==> config.mk <==
export PLATFORM = asap7
export DESIGN_NAME = ifu_pf
export DESIGN_NICKNAME = d
export VERILOG_FILES = /design/src/rtl/hxd32_ifu_pkg.sv /design/src/rtl/ifu_fifo.sv /design/src/rtl/ifu_pf.sv
export SDC_FILE = /design/constraint.sdc
export NUM_CORES = 1
export LEC_CHECK = 0
export ABC_CLOCK_PERIOD_IN_PS = 980
export BUFFER_PORTS_ARGS = -buffer_cell BUFx3_ASAP7_75t_R
export CAP_MARGIN = 20
export CORE_UTILIZATION = 45
export CORNER = TC
export DETAILED_ROUTE_END_ITERATION = 10
export PLACE_DENSITY = 0.69
export SYNTH_ARGS = -nofsm -noshare
export SYNTH_HDL_FRONTEND = slang
export SYNTH_HIERARCHICAL = 1
export SYNTH_MINIMUM_KEEP_SIZE = 0
export SYNTH_SLANG_ARGS = --single-unit
==> constraint.sdc <==
# times in ps, capacitances in fF
create_clock -name clk_i -period 980 [get_ports clk_i]
set_clock_uncertainty 15 [all_clocks]
set_input_delay 147 -clock clk_i [delete_from_list [all_inputs] [get_ports clk_i]]
set_output_delay 147 -clock clk_i [all_outputs]
set_load 10 [all_outputs]
==> src/rtl/hxd32_ifu_pkg.sv <==
// Shared types and constants for the hxd32 prefetching fetch unit.
// Contents:
//   IFU_XLEN     - word width that the buffered entry type is built for
//   ILEN_BYTES   - size of one instruction in bytes (PC step)
//   ifu_state_t  - fetch control states (BOOT, RUN, HALT)
//   ifu_entry_t  - one buffered instruction together with its PC
package hxd32_ifu_pkg;

  localparam int IFU_XLEN   = 32;
  localparam int ILEN_BYTES = 4;

  typedef enum logic [1:0] {
    BOOT = 2'd0,
    RUN  = 2'd1,
    HALT = 2'd2
  } ifu_state_t;

  typedef struct packed {
    logic [IFU_XLEN-1:0] pc;
    logic [IFU_XLEN-1:0] inst;
  } ifu_entry_t;

endpackage

==> src/rtl/ifu_fifo.sv <==
// Prefetch buffer: synchronous FIFO of ifu_entry_t with first-word-fall-through head.
// Ports:
//   clk, rst            - clock, asynchronous active-high reset
//   flush               - drop every buffered entry (takes priority over push/pop)
//   push, push_entry    - write one entry at the tail
//   pop                 - remove the head entry (caller only pops when head_valid)
//   head_valid          - buffer holds at least one entry
//   head_entry          - current head, read combinationally from storage
//   count               - number of buffered entries (0..DEPTH)
module ifu_fifo
  import hxd32_ifu_pkg::*;
#(
  parameter int DEPTH = 4
) (
  input  logic                   clk,
  input  logic                   rst,
  input  logic                   flush,
  input  logic                   push,
  input  ifu_entry_t             push_entry,
  input  logic                   pop,
  output logic                   head_valid,
  output ifu_entry_t             head_entry,
  output logic [$clog2(DEPTH):0] count
);

  localparam int AW = $clog2(DEPTH);
  localparam int CW = AW + 1;

  ifu_entry_t      mem_reg [DEPTH];
  logic [AW-1:0]   wr_ptr_reg;
  logic [AW-1:0]   rd_ptr_reg;
  logic [CW-1:0]   count_reg;
  logic [CW-1:0]   count_next;

  // Storage carries no reset; only the pointers and count define validity.
  always_ff @(posedge clk) begin
    if (push && !flush) begin
      mem_reg[wr_ptr_reg] <= push_entry;
    end
  end

  always_comb begin
    count_next = count_reg;
    if (flush) begin
      count_next = '0;
    end else begin
      count_next = count_reg + CW'(push) - CW'(pop);
    end
  end

  // DEPTH is a power of two, so the pointers wrap naturally.
  always_ff @(posedge clk or posedge rst) begin
    if (rst) begin
      wr_ptr_reg <= '0;
      rd_ptr_reg <= '0;
      count_reg  <= '0;
    end else if (flush) begin
      wr_ptr_reg <= '0;
      rd_ptr_reg <= '0;
      count_reg  <= '0;
    end else begin
      if (push) wr_ptr_reg <= wr_ptr_reg + AW'(1);
      if (pop)  rd_ptr_reg <= rd_ptr_reg + AW'(1);
      count_reg <= count_next;
    end
  end

  assign head_valid = (count_reg != '0);
  assign head_entry = mem_reg[rd_ptr_reg];
  assign count      = count_reg;

endmodule

==> src/rtl/ifu_pf.sv <==
// Prefetching instruction fetch unit for the hxd32 core.
// Keeps a fetch PC, issues in-order reads to instruction RAM (valid/grant),
// buffers up to DEPTH returned words with their PCs and hands them to decode
// over valid/ready. Redirects flush the buffer and discard in-flight reads.
// Ports:
//   clk_i, rst_i            - clock, asynchronous active-high reset
//   halt_i                  - stop issuing new requests (buffer still drains)
//   redirect_en_i/addr_i    - restart the fetch stream at addr & ~3
//   iram_rd_req_o/addr_o    - read request and its address (fetch PC)
//   iram_rd_gnt_i           - request accepted this cycle
//   iram_rd_valid_i/data_i  - in-order read response
//   inst_valid_o/ready_i    - decode handshake on the buffer head
//   inst_data_o, pc_data_o, pc_next_o - head word, its PC and PC + 4 (0 when idle)
// XLEN must equal IFU_XLEN from hxd32_ifu_pkg.
module ifu_pf
  import hxd32_ifu_pkg::*;
#(
  parameter int              XLEN     = 32,
  parameter int              DEPTH    = 4,
  parameter logic [XLEN-1:0] RESET_PC = '0
) (
  input  logic            clk_i,
  input  logic            rst_i,
  input  logic            halt_i,
  input  logic            redirect_en_i,
  input  logic [XLEN-1:0] redirect_addr_i,
  output logic            iram_rd_req_o,
  output logic [XLEN-1:0] iram_rd_addr_o,
  input  logic            iram_rd_gnt_i,
  input  logic            iram_rd_valid_i,
  input  logic [XLEN-1:0] iram_rd_data_i,
  output logic            inst_valid_o,
  input  logic            inst_ready_i,
  output logic [XLEN-1:0] inst_data_o,
  output logic [XLEN-1:0] pc_data_o,
  output logic [XLEN-1:0] pc_next_o
);

  localparam int              CW         = $clog2(DEPTH) + 1;
  localparam logic [XLEN-1:0] PC_STEP    = XLEN'(ILEN_BYTES);
  localparam logic [XLEN-1:0] ALIGN_MASK = ~XLEN'(ILEN_BYTES - 1);

  ifu_state_t      state_reg;
  ifu_state_t      state_next;
  logic [XLEN-1:0] fetch_pc_reg;
  logic [XLEN-1:0] resp_pc_reg;
  logic [CW-1:0]   outstanding_reg;
  logic [CW-1:0]   outstanding_next;
  logic [CW-1:0]   drop_reg;
  logic [CW-1:0]   drop_next;

  logic            redirect;
  logic            credit_ok;
  logic            req;
  logic            issue;
  logic            resp;
  logic            accept;
  logic            pop;
  logic [XLEN-1:0] redirect_pc;

  logic            fifo_valid;
  logic [CW-1:0]   fifo_count;
  ifu_entry_t      fifo_head;
  ifu_entry_t      push_entry;

  // Redirects are ignored during the single BOOT cycle.
  assign redirect    = redirect_en_i && (state_reg != BOOT);
  assign redirect_pc = redirect_addr_i & ALIGN_MASK;

  // Buffered plus in-flight words may never exceed DEPTH, so every response
  // is guaranteed a free buffer slot.
  assign credit_ok = ({1'b0, fifo_count} + {1'b0, outstanding_reg}) < (CW + 1)'(DEPTH);

  always_comb begin
    state_next = state_reg;
    req        = 1'b0;
    case (state_reg)
      BOOT: state_next = RUN;
      RUN: begin
        req = !redirect_en_i && credit_ok;
        if (halt_i) state_next = HALT;
      end
      HALT: begin
        if (!halt_i) state_next = RUN;
      end
      default: state_next = BOOT;
    endcase
  end

  always_ff @(posedge clk_i or posedge rst_i) begin
    if (rst_i) state_reg <= BOOT;
    else       state_reg <= state_next;
  end

  assign issue = req && iram_rd_gnt_i;
  // A response with nothing outstanding is a protocol error; it is ignored
  // rather than allowed to underflow the counter.
  assign resp   = iram_rd_valid_i && (outstanding_reg != '0);
  assign accept = resp && !redirect && (drop_reg == '0);

  assign inst_valid_o = fifo_valid && !redirect;
  assign pop          = inst_valid_o && inst_ready_i;

  always_comb begin
    outstanding_next = outstanding_reg + CW'(issue) - CW'(resp);
    drop_next        = drop_reg;
    if (redirect) begin
      // Everything still in flight after this cycle belongs to the old stream.
      drop_next = outstanding_next;
    end else if (resp && (drop_reg != '0)) begin
      drop_next = drop_reg - CW'(1);
    end
  end

  always_ff @(posedge clk_i or posedge rst_i) begin
    if (rst_i) begin
      fetch_pc_reg    <= RESET_PC;
      resp_pc_reg     <= RESET_PC;
      outstanding_reg <= '0;
      drop_reg        <= '0;
    end else begin
      outstanding_reg <= outstanding_next;
      drop_reg        <= drop_next;
      if (redirect) begin
        fetch_pc_reg <= redirect_pc;
        resp_pc_reg  <= redirect_pc;
      end else begin
        if (issue)  fetch_pc_reg <= fetch_pc_reg + PC_STEP;
        if (accept) resp_pc_reg  <= resp_pc_reg + PC_STEP;
      end
    end
  end

  assign push_entry.pc   = resp_pc_reg;
  assign push_entry.inst = iram_rd_data_i;

  ifu_fifo #(
    .DEPTH(DEPTH)
  ) u_fifo (
    .clk        (clk_i),
    .rst        (rst_i),
    .flush      (redirect),
    .push       (accept),
    .push_entry (push_entry),
    .pop        (pop),
    .head_valid (fifo_valid),
    .head_entry (fifo_head),
    .count      (fifo_count)
  );

  assign iram_rd_req_o  = req;
  assign iram_rd_addr_o = fetch_pc_reg;
  assign inst_data_o    = inst_valid_o ? fifo_head.inst : '0;
  assign pc_data_o      = inst_valid_o ? fifo_head.pc : '0;
  assign pc_next_o      = inst_valid_o ? (fifo_head.pc + PC_STEP) : '0;

  resp_has_request: assert property (
    @(posedge clk_i) disable iff (rst_i) iram_rd_valid_i |-> (outstanding_reg != '0)
  );

endmodule
After elaboration in Yosys (flattened, before gate mapping)

Memories as Yosys holds them, arrays and structs flattened.
Index checks and enable logic that the tools add are counted.
W data, S select, Z words.

Memories kept: 1
Input port bits: 71
Flip-flop bits (word level): 79
Output and inout port bits: 130
Word-level logic and storage cells: 68
RAM bits: 256

Memory list:

| memory         | depth | bits a word | rd ports | clocked after memory_dff | wr ports | RTL line       | RTL |
|---|---|---|---|---|---|---|---|
| u_fifo.mem_reg | 4     | 64          | 1        | 0                        | 1        | ifu_fifo.sv:29 | `ifu_entry_t mem_reg [DEPTH];` |

Order comparisons: 1
Multiplexer cells: 20
Add/subtract/negate cells: 11
Equal/unequal tests: 4
Reduce and logical (&&, ||, !) cells: 23

Operators with widths:

| kind                    | number |
|---|---|
| $mux W32                | 7 |
| $add A32 B3 Y32 const B | 3 |
| $mux W2                 | 6 |
| $logic_and A1 B1 Y1     | 10 |
| $reduce_bool A2 Y1      | 5 |
| $mux W3                 | 3 |
| $reduce_bool A3 Y1      | 3 |
| $add A3 B1 Y3           | 2 |
| $pmux W2 S3             | 1 |
| $sub A3 B1 Y3           | 2 |
| $add A2 B1 Y2 const B   | 2 |
| $add A3 B3 Y4           | 1 |
| $lt A4 B3 Y1 const B    | 1 |
| $ne A2 B2 Y1 const B    | 2 |
| $logic_not A3 Y1        | 1 |
| $mux W1                 | 3 |
| $sub A3 B1 Y3 const B   | 1 |
| $eq A2 B1 Y1 const B    | 1 |
| $eq A2 B2 Y1 const B    | 1 |
| $logic_not A1 Y1        | 2 |
| $logic_not A2 Y1        | 1 |
| $reduce_and A2 Y1       | 1 |

Depth between registers and ports, before layout

Gate-level depths: netlist of run 1.

Depth after elaboration: 8
Depth in mapped cells: 14

Hierarchy

Netlist of run 1, hierarchy kept.

By module, submodules not included:

| module   | times used | cells an instance | area each (um^2) | sequential area each (um^2) |
|---|---|---|---|---|
| ifu_fifo | 1          | 1570              | 192.004          | 77.303 |
| ifu_pf   | 1          | 677               | 84.462           | 25.777 |

Worst setup path after synthesis of run 1

No wires, ideal clock.

Path type: flip-flop to output port
From: register u_fifo.rd_ptr_reg[0]
To: output port pc_next_o[20]
Data arrival time: 441.4 ps
Path buffers: 4
Stages on the path, launching flop included: 13
Slack: 376.6 ps
Required time: 818.0 ps
Cell sequence: DFFASRHQNx1 > BUFx3 > BUFx6f > BUFx3 > NOR2x1 > AO21x1 > AO21x1 > AND5x1 > AND5x1 > BUFx2 > AND4x1 > XOR2x2 > AND2x2

RTL lines:

| element                  | RTL line       | RTL |
|---|---|---|
| start: declaration       | ifu_fifo.sv:31 | `logic [AW-1:0] rd_ptr_reg;` |
| start signal: assignment | ifu_fifo.sv:63 | `if (pop) rd_ptr_reg <= rd_ptr_reg + AW'(1);` |
| end: declaration         | ifu_pf.sv:36   | `output logic [XLEN-1:0] pc_next_o` |

==> metrics.txt, run 1 <==
# TYPE chip_impl_metric gauge
chip_impl_info{name="run_status",value="finished, final reports clean"} 1
chip_impl_metric{name="remaining_drc_errors",unit=""} 0
chip_impl_metric{name="synth-adder-area-share",unit="%"} 0.2426
chip_impl_info{name="cp_cell_sequence",value="BUFx10 > NAND2x1 > OA211x2 > AO21x1 > AND5x1 > AND3x1 > AND4x1 > AND3x1 > OA21x2 > BUFx3"} 1
chip_impl_metric{name="synth_seq_cells",unit=""} 331
chip_impl_metric{name="cts-hold-fix-buffers",unit=""} 0
chip_impl_info{name="start_to_end_type_of_the_worst_setup_path",value="reg -> out"} 1
chip_impl_metric{name="num_antenna_cells",unit=""} 0
chip_impl_metric{name="initialDrtViolationCount",unit=""} 643
chip_impl_metric{name="power.share.clock",unit="%"} 15.4
chip_impl_metric{name="drtAntennaViolNets",unit=""} 0
chip_impl_metric{name="drv.max_cap_violation_count",unit=""} 0
chip_impl_info{name="synth_largest_area_cell",value="DFFHQNx1"} 1
chip_impl_info{name="critPathTopFamily",value="simple AND/OR/NAND/NOR gates"} 1
chip_impl_metric{name="worstMarginPinSlew",unit="ps"} 292.7
chip_impl_metric{name="power.sequential.fraction",unit="%"} 33.4
chip_impl_metric{name="grt_first_pass_wirelength",unit="µm"} 10230
chip_impl_metric{name="seqCellArea",unit="µm²"} 103.1
chip_impl_metric{name="area_delta_synth_final",unit="%"} 6.276
chip_impl_metric{name="routed_wire_length_per_instance",unit="µm"} 2.682
chip_impl_metric{name="synthDistinctLibCells",unit=""} 43
chip_impl_metric{name="start_util",unit="%"} 45.50
chip_impl_metric{name="placementRows",unit=""} 91
chip_impl_metric{name="gr-usage-all-layers",unit="%"} 10.94
chip_impl_metric{name="fp.dieArea",unit="µm²"} 717.5
chip_impl_info{name="cts_tree",value="done"} 1
chip_impl_metric{name="pin_count_of_the_biggest_net_entering_global_routing",unit=""} 197
chip_impl_info{name="ranking_of_synthesized_cells_by_area",value="DFFHQNx1 27%, AO21x1 10%, DFFASRHQNx1 10%"} 1
chip_impl_metric{name="synthesis.area",unit="µm²"} 276.5
chip_impl_metric{name="worst_ep_required_time",unit="ps"} 818
chip_impl_metric{name="wl_m2",unit="µm"} 2728
chip_impl_metric{name="drt-pass1-iter-count",unit=""} 4
chip_impl_info{name="highest-signal-layer",value="M5"} 1
chip_impl_info{name="leading_cell_type_by_number_of_instances_after_synthesis",value="INVx1"} 1
chip_impl_metric{name="dr_wl_m4",unit="µm"} 816
chip_impl_metric{name="multiInputGateArea",unit="µm²"} 137.0
chip_impl_metric{name="cts.sink_count",unit=""} 331
chip_impl_metric{name="switching_power_as_a_share_of_total_power",unit="%"} 44.20
chip_impl_metric{name="max-slew-margin-rel",unit="%"} 8.538
chip_impl_metric{name="via_per_inst",unit=""} 8.523
chip_impl_metric{name="synth_async_sr_flop_share",unit="%"} 22.66
chip_impl_info{name="crit_path_start_kind",value="flop"} 1
chip_impl_metric{name="achievable-frequency",unit="MHz"} 1153
chip_impl_metric{name="die_x",unit="µm"} 26.79
chip_impl_metric{name="n_fill_cell",unit=""} 3094
chip_impl_metric{name="cts_repair_resize_count",unit=""} 0
chip_impl_metric{name="crit_fanout",unit=""} 68
chip_impl_info{name="crit_path_frequent_cell",value="AND3x1"} 1
chip_impl_metric{name="critical_path_arrival",unit="ps"} 705
chip_impl_metric{name="dr_total_vias",unit=""} 21630
chip_impl_metric{name="yosysWarningCount",unit=""} 33
chip_impl_info{name="crit_path_top_delay_cell",value="DFFASRHQNx1"} 1
chip_impl_metric{name="drv_slew",unit=""} 0
chip_impl_metric{name="finalHoldViolCount",unit=""} 0
chip_impl_metric{name="die_height",unit="µm"} 26.79
chip_impl_info{name="clock_root_buffer",value="BUFx8"} 1
chip_impl_metric{name="post_route_cells_drive_above_1_share",unit="%"} 25.13
chip_impl_metric{name="largest_register_ffs",unit=""} 256
chip_impl_metric{name="post-cts-setup-buffers",unit=""} 0
chip_impl_metric{name="detailedPlace.worstSlack",unit="ps"} 223.6
chip_impl_metric{name="cellPowerDensity",unit="nW/µm²"} 7109
chip_impl_metric{name="gpl.final_weighted_congestion",unit=""} 0.5525
chip_impl_metric{name="detail_route_m3_wl",unit="µm"} 3137
chip_impl_metric{name="portBuffers",unit=""} 196
chip_impl_metric{name="fp.coreArea",unit="µm²"} 607.7
chip_impl_metric{name="cts_buffer_depth",unit=""} 3
chip_impl_metric{name="final_min_period_over_clock_period",unit="%"} 88.49
chip_impl_info{name="grt_setup_unrepaired",value="false"} 1
chip_impl_metric{name="internal_power",unit="mW"} 1.165
chip_impl_metric{name="synth_top_area_share",unit="%"} 27.00
chip_impl_metric{name="p_switching",unit="mW"} 0.9231
chip_impl_metric{name="avgSynthCellArea",unit="µm²"} 0.1230
chip_impl_metric{name="fraction_of_the_mapped_netlist_area_in_compound_gates",unit="%"} 20.34
chip_impl_metric{name="floorplan.io_pins",unit=""} 201
chip_impl_info{name="crit_path_end_kind",value="output pin"} 1
chip_impl_metric{name="place.detailed.hpwl",unit="µm"} 4006
chip_impl_metric{name="fin_nets",unit=""} 2415
chip_impl_metric{name="combinationalPowerShare",unit="%"} 51.2
chip_impl_info{name="synth_ff_type",value="DFFHQNx1"} 1
chip_impl_metric{name="clock_latency",unit="ps"} 92
chip_impl_metric{name="cellLeakagePower",unit="nW"} 260.2
chip_impl_metric{name="maximum_resistive_drop_on_vdd",unit="mV"} 2.346
chip_impl_metric{name="cpPeakStageDelay",unit="ps"} 143
chip_impl_metric{name="cts.htree.levels",unit=""} 1
chip_impl_metric{name="finalCriticalPeriod",unit="ps"} 867.2
chip_impl_metric{name="synth_simple_gate_area_share",unit="%"} 26.12
chip_impl_metric{name="vias_in_the_first_global_route",unit=""} 19200
chip_impl_metric{name="cts_buffers",unit=""} 20
chip_impl_info{name="timing.hold.worst.class",value="reg -> reg"} 1
chip_impl_metric{name="clk_pin_slew_worst_paths",unit="ps"} 16
chip_impl_metric{name="timing.final.setup_violations",unit=""} 0
chip_impl_metric{name="path_buf_inv",unit=""} 2
chip_impl_metric{name="finalSetupTns",unit="ps"} 0
chip_impl_info{name="ys_top_cells_by_count",value="355 x INVx1, 331 x AO21x1, 256 x DFFHQNx1"} 1
chip_impl_metric{name="syn_inst",unit=""} 2247
chip_impl_metric{name="synth.yosys.seq_area_share",unit="%"} 37.29
chip_impl_metric{name="global_route.overflow_total",unit=""} 0
chip_impl_metric{name="post_synth_xor_area_fraction",unit="%"} 2.843
chip_impl_metric{name="final.setup.worst_slack",unit="ps"} 112.8
chip_impl_metric{name="totalWireLength",unit="µm"} 6807
chip_impl_info{name="synth_comb_area_leader",value="simple AND/OR/NAND/NOR gates"} 1
stage by stage:
step,hold WS [ps],utilization (%),cell area [µm²],power (mW),instances
2_1_floorplan,36.72,-,280.1,1.610,2329
3_3_place_gp,38.24,46.92,285.1,1.763,2502
3_5_place_dp,38.83,46.92,285.1,1.774,2502
4_1_cts,38.81,48.35,293.8,2.087,2538
5_1_grt,39.99,48.35,293.8,2.146,2538
6_report,38.41,48.35,293.8,2.089,2538
worst register-to-register path, delay by kind of cell, from the launching register on:
family,cells,stage delay [ps]
compound gates,2,117
simple gates,2,116
buf+inv,4,279
flops,1,76
power by group through the flow:
stage | clock network (mW) | logic (mW) | registers (mW)
floorplan | 0 | 0.915 | 0.696
global placement | 0 | 1.06 | 0.708
detailed placement | 0 | 1.06 | 0.710
CTS | 0.322 | 1.07 | 0.697
global route | 0.334 | 1.11 | 0.704
finish | 0.322 | 1.07 | 0.698
cell type report:
class                      count  share of cell area, %
inverter                     359                  5.414
tie                           85                  1.265
timing repair buffer         224                  6.848
sequential                   331                  35.08
clock buffer                  32                  2.764
multi-input combinational   1321                  46.62
clock inverter                 4                 0.1985
tap                          182                  1.806
per-layer routing:
| metal | GRT usage, % | up-vias |
|---|---|---|
| M5 | 1.507 | 0 |
| M3 | 21.17 | 1576 |
| M2 | 28.19 | 11880 |
| M6 | 0 | 0 |
| M1 | - | 8046 |
| M4 | 2.595 | 130 |
| M7 | 0 | - |
final timing paths:
check                                           start                     to  slack, ps  depth (start not counted)
worst max-delay path             u_fifo/rd_ptr_reg[0]          pc_next_o[31]        113                         10
worst min-delay path            u_fifo/mem_reg[0][42]  u_fifo/mem_reg[0][42]         38                          1
worst max register to register           state_reg[0]  u_fifo/mem_reg[0][40]        365                          8
worst min register to register  u_fifo/mem_reg[0][42]  u_fifo/mem_reg[0][42]         38                          1
max in group asynchronous                       rst_i        resp_pc_reg[12]        788                          3
min in group asynchronous                       rst_i   u_fifo/wr_ptr_reg[1]         55                          2
kinds of logic after synthesis:
kind of cell    after synthesis
compound gates              554
fa+ha+maj                     4
buf+inv                     592
simple gates                714
other cells                   3
flops                       331
xor+xnor                     49
layout by cell type, fill, tap and decap left out, types with 29 or more instances in the layout:
master and n:
AND3x1 96, OR5x1 80, OR3x1 33, AND5x1 205, OA21x2 74, OR4x1 29, BUFx3 217, NOR2x1 74
DFFHQNx1 256, INVx1 350, AND2x2 64, XNOR2x2 29, DFFASRHQNx1 75, AO21x1 330, OA211x2 87, NAND2x1 86
TIEHIx1 75
Note: power is estimated with default switching activity, not from simulation.
==> run 2: changes to the inputs <==
REMOVE_ABC_BUFFERS = 1   (was not set)
==> run 2 against run 1 <==
Against the previous run: the flow now finishes with violations (max-slew violations); combinational power hardly changed; routed wire length is 0.95% higher; critical path type unchanged; highest routed layer unchanged; sequential share of layout area is 0.11 points higher; critical path depth stayed put; fmax is 2.6% lower; largest power group unchanged; worst hold slack hardly changed; register-to-register slack better by 10 ps; flip-flop and latch count stayed put.
==> metrics.txt, run 2 (synthesis results as in run 1) <==
# TYPE chip_impl_metric gauge
chip_impl_metric{name="clock_latency",unit="ps"} 89
chip_impl_metric{name="remaining_drc_errors",unit=""} 0
chip_impl_info{name="grt_setup_unrepaired",value="false"} 1
chip_impl_metric{name="initialDrtViolationCount",unit=""} 623
chip_impl_metric{name="cellLeakagePower",unit="nW"} 260.2
chip_impl_metric{name="worst_ep_required_time",unit="ps"} 818
chip_impl_info{name="layout.cells.most_common_list",value="350 x INVx1, 330 x AO21x1, 256 x DFFHQNx1, 213 x BUFx3, 205 x AND5x1"} 1
chip_impl_metric{name="finalSetupTns",unit="ps"} 0
chip_impl_metric{name="timing.final.setup_violations",unit=""} 0
chip_impl_metric{name="floorplan.io_pins",unit=""} 201
chip_impl_metric{name="finalNonFillerCells",unit=""} 2533
chip_impl_metric{name="place.detailed.hpwl",unit="µm"} 4034
chip_impl_info{name="crit_path_start_kind",value="flop"} 1
chip_impl_metric{name="achievable-frequency",unit="MHz"} 1123
chip_impl_metric{name="totalWireLength",unit="µm"} 6872
chip_impl_metric{name="gpl.final_weighted_congestion",unit=""} 0.5526
chip_impl_info{name="cts_tree",value="done"} 1
chip_impl_metric{name="placementRows",unit=""} 91
chip_impl_info{name="clock_root_buffer",value="BUFx8"} 1
chip_impl_metric{name="start_util",unit="%"} 45.50
chip_impl_metric{name="fin_nets",unit=""} 2413
chip_impl_metric{name="drv.max_cap_violation_count",unit=""} 0
chip_impl_metric{name="worstMarginPinSlew",unit="ps"} 455.1
chip_impl_metric{name="final.setup.worst_slack",unit="ps"} 89.64
chip_impl_metric{name="final_min_period_over_clock_period",unit="%"} 90.85
chip_impl_metric{name="fp.dieArea",unit="µm²"} 717.5
chip_impl_metric{name="dpl-instance-area",unit="µm²"} 284.9
chip_impl_metric{name="global_route.overflow_total",unit=""} 0
chip_impl_metric{name="clk_pin_slew_worst_paths",unit="ps"} 17
chip_impl_metric{name="cts_buffers",unit=""} 19
chip_impl_info{name="start_to_end_type_of_the_worst_setup_path",value="reg -> out"} 1
chip_impl_metric{name="drv_slew",unit=""} 122
chip_impl_metric{name="maximum_resistive_drop_on_vdd",unit="mV"} 2.277
chip_impl_metric{name="cts_repair_resize_count",unit=""} 0
chip_impl_metric{name="largest_register_ffs",unit=""} 256
chip_impl_metric{name="report.power.total",unit="mW"} 2.063
chip_impl_metric{name="cts-hold-fix-buffers",unit=""} 0
chip_impl_info{name="crit_path_end_kind",value="output pin"} 1
chip_impl_metric{name="critical_path_arrival",unit="ps"} 728
chip_impl_metric{name="vias_in_the_first_global_route",unit=""} 19610
chip_impl_metric{name="final_design_area_no_fill",unit="µm²"} 292.9
chip_impl_metric{name="drt-pass1-iter-count",unit=""} 4
chip_impl_info{name="failed_checks",value="max-slew violations"} 1
chip_impl_metric{name="grt_first_pass_wirelength",unit="µm"} 10380
chip_impl_metric{name="placed_cell_count",unit=""} 2499
chip_impl_metric{name="cts_buffer_depth",unit=""} 3
chip_impl_metric{name="cts.sink_count",unit=""} 331
chip_impl_metric{name="post-cts-setup-buffers",unit=""} 0
chip_impl_metric{name="routed_wire_length_per_instance",unit="µm"} 2.713
chip_impl_metric{name="detailedPlace.worstSlack",unit="ps"} 218.4
chip_impl_metric{name="cts.htree.levels",unit=""} 1
chip_impl_metric{name="die_height",unit="µm"} 26.79
chip_impl_metric{name="dr_total_vias",unit=""} 21630
chip_impl_info{name="timing.hold.worst.class",value="reg -> reg"} 1
chip_impl_metric{name="gr-usage-all-layers",unit="%"} 11.13
chip_impl_metric{name="portBuffers",unit=""} 196
chip_impl_metric{name="finalHoldViolCount",unit=""} 0
chip_impl_metric{name="drtAntennaViolNets",unit=""} 0
chip_impl_metric{name="whs",unit="ps"} 38.45
chip_impl_metric{name="via_per_inst",unit=""} 8.541
chip_impl_metric{name="post_route_cells_drive_above_1_share",unit="%"} 24.97
chip_impl_metric{name="die_x",unit="µm"} 26.79
chip_impl_metric{name="finalCriticalPeriod",unit="ps"} 890.4
chip_impl_metric{name="crit_fanout",unit=""} 74
chip_impl_metric{name="finish.utilization",unit="%"} 48.20
chip_impl_metric{name="pin_count_of_the_biggest_net_entering_global_routing",unit=""} 196
chip_impl_info{name="run_status",value="finished, violations left"} 1
chip_impl_metric{name="fp.coreArea",unit="µm²"} 607.7
chip_impl_metric{name="cellPowerDensity",unit="nW/µm²"} 7045
chip_impl_metric{name="num_antenna_cells",unit=""} 0
chip_impl_info{name="leading_cell_type_in_the_layout_fill_and_taps_excluded",value="INVx1"} 1
chip_impl_metric{name="area_delta_synth_final",unit="%"} 5.949
chip_impl_metric{name="max-slew-margin-rel",unit="%"} -42.23
[run 2: where the power goes]
group / switching, mW / internal, mW
registers: 0.0925 / 0.605
clock network: 0.139 / 0.148
logic: 0.684 / 0.394
[run 2: routing by layer]
layer / global-route usage (%) / vias to the layer above / routed length [µm]
M1: - / 8039 / -
M2: 26.37 / 11890 / 2587
M3: 23.28 / 1541 / 3395
M4: 2.340 / 163 / 696
M5: 2.054 / 0 / 192
M6: 0 / 0 / 0
M7: 0 / - / 0
[run 2: worst max-delay path: stages (launching register included)]
cell	delay [ps]
DFFASRHQNx1	149
BUFx10	73
NAND2x1	34
OA211x2	31
AO21x1	33
AND5x1	57
AND3x1	59
AND4x1	71
AND3x1	36
OA21x2	21
BUFx3	30
[run 2: final timing paths]
kind                                       start                     to  depth (start not counted)  slack [ps]
hold / removal             u_fifo/mem_reg[0][42]  u_fifo/mem_reg[0][42]                          1          38
setup / recovery            u_fifo/rd_ptr_reg[0]          pc_next_o[31]                         10          90
hold reg to reg            u_fifo/mem_reg[0][42]  u_fifo/mem_reg[0][42]                          1          38
setup reg to reg                    state_reg[0]   u_fifo/mem_reg[0][7]                          9         375
min in group asynchronous                  rst_i        u_fifo/count[2]                          2          57
max in group asynchronous                  rst_i     iram_rd_addr_o[31]                          3         781
[run 2: area by class of cell]
type,count,area [µm²]
Clock buffer,30,7.028
Clock inverter,2,0.1458
Fill cell,3141,314.8
Inverter,359,15.92
Multi-Input combinational cell,1321,137.0
Sequential cell,331,103.1
Tap cell,182,5.307
Tie cell,85,3.718
Timing Repair Buffer,223,20.73
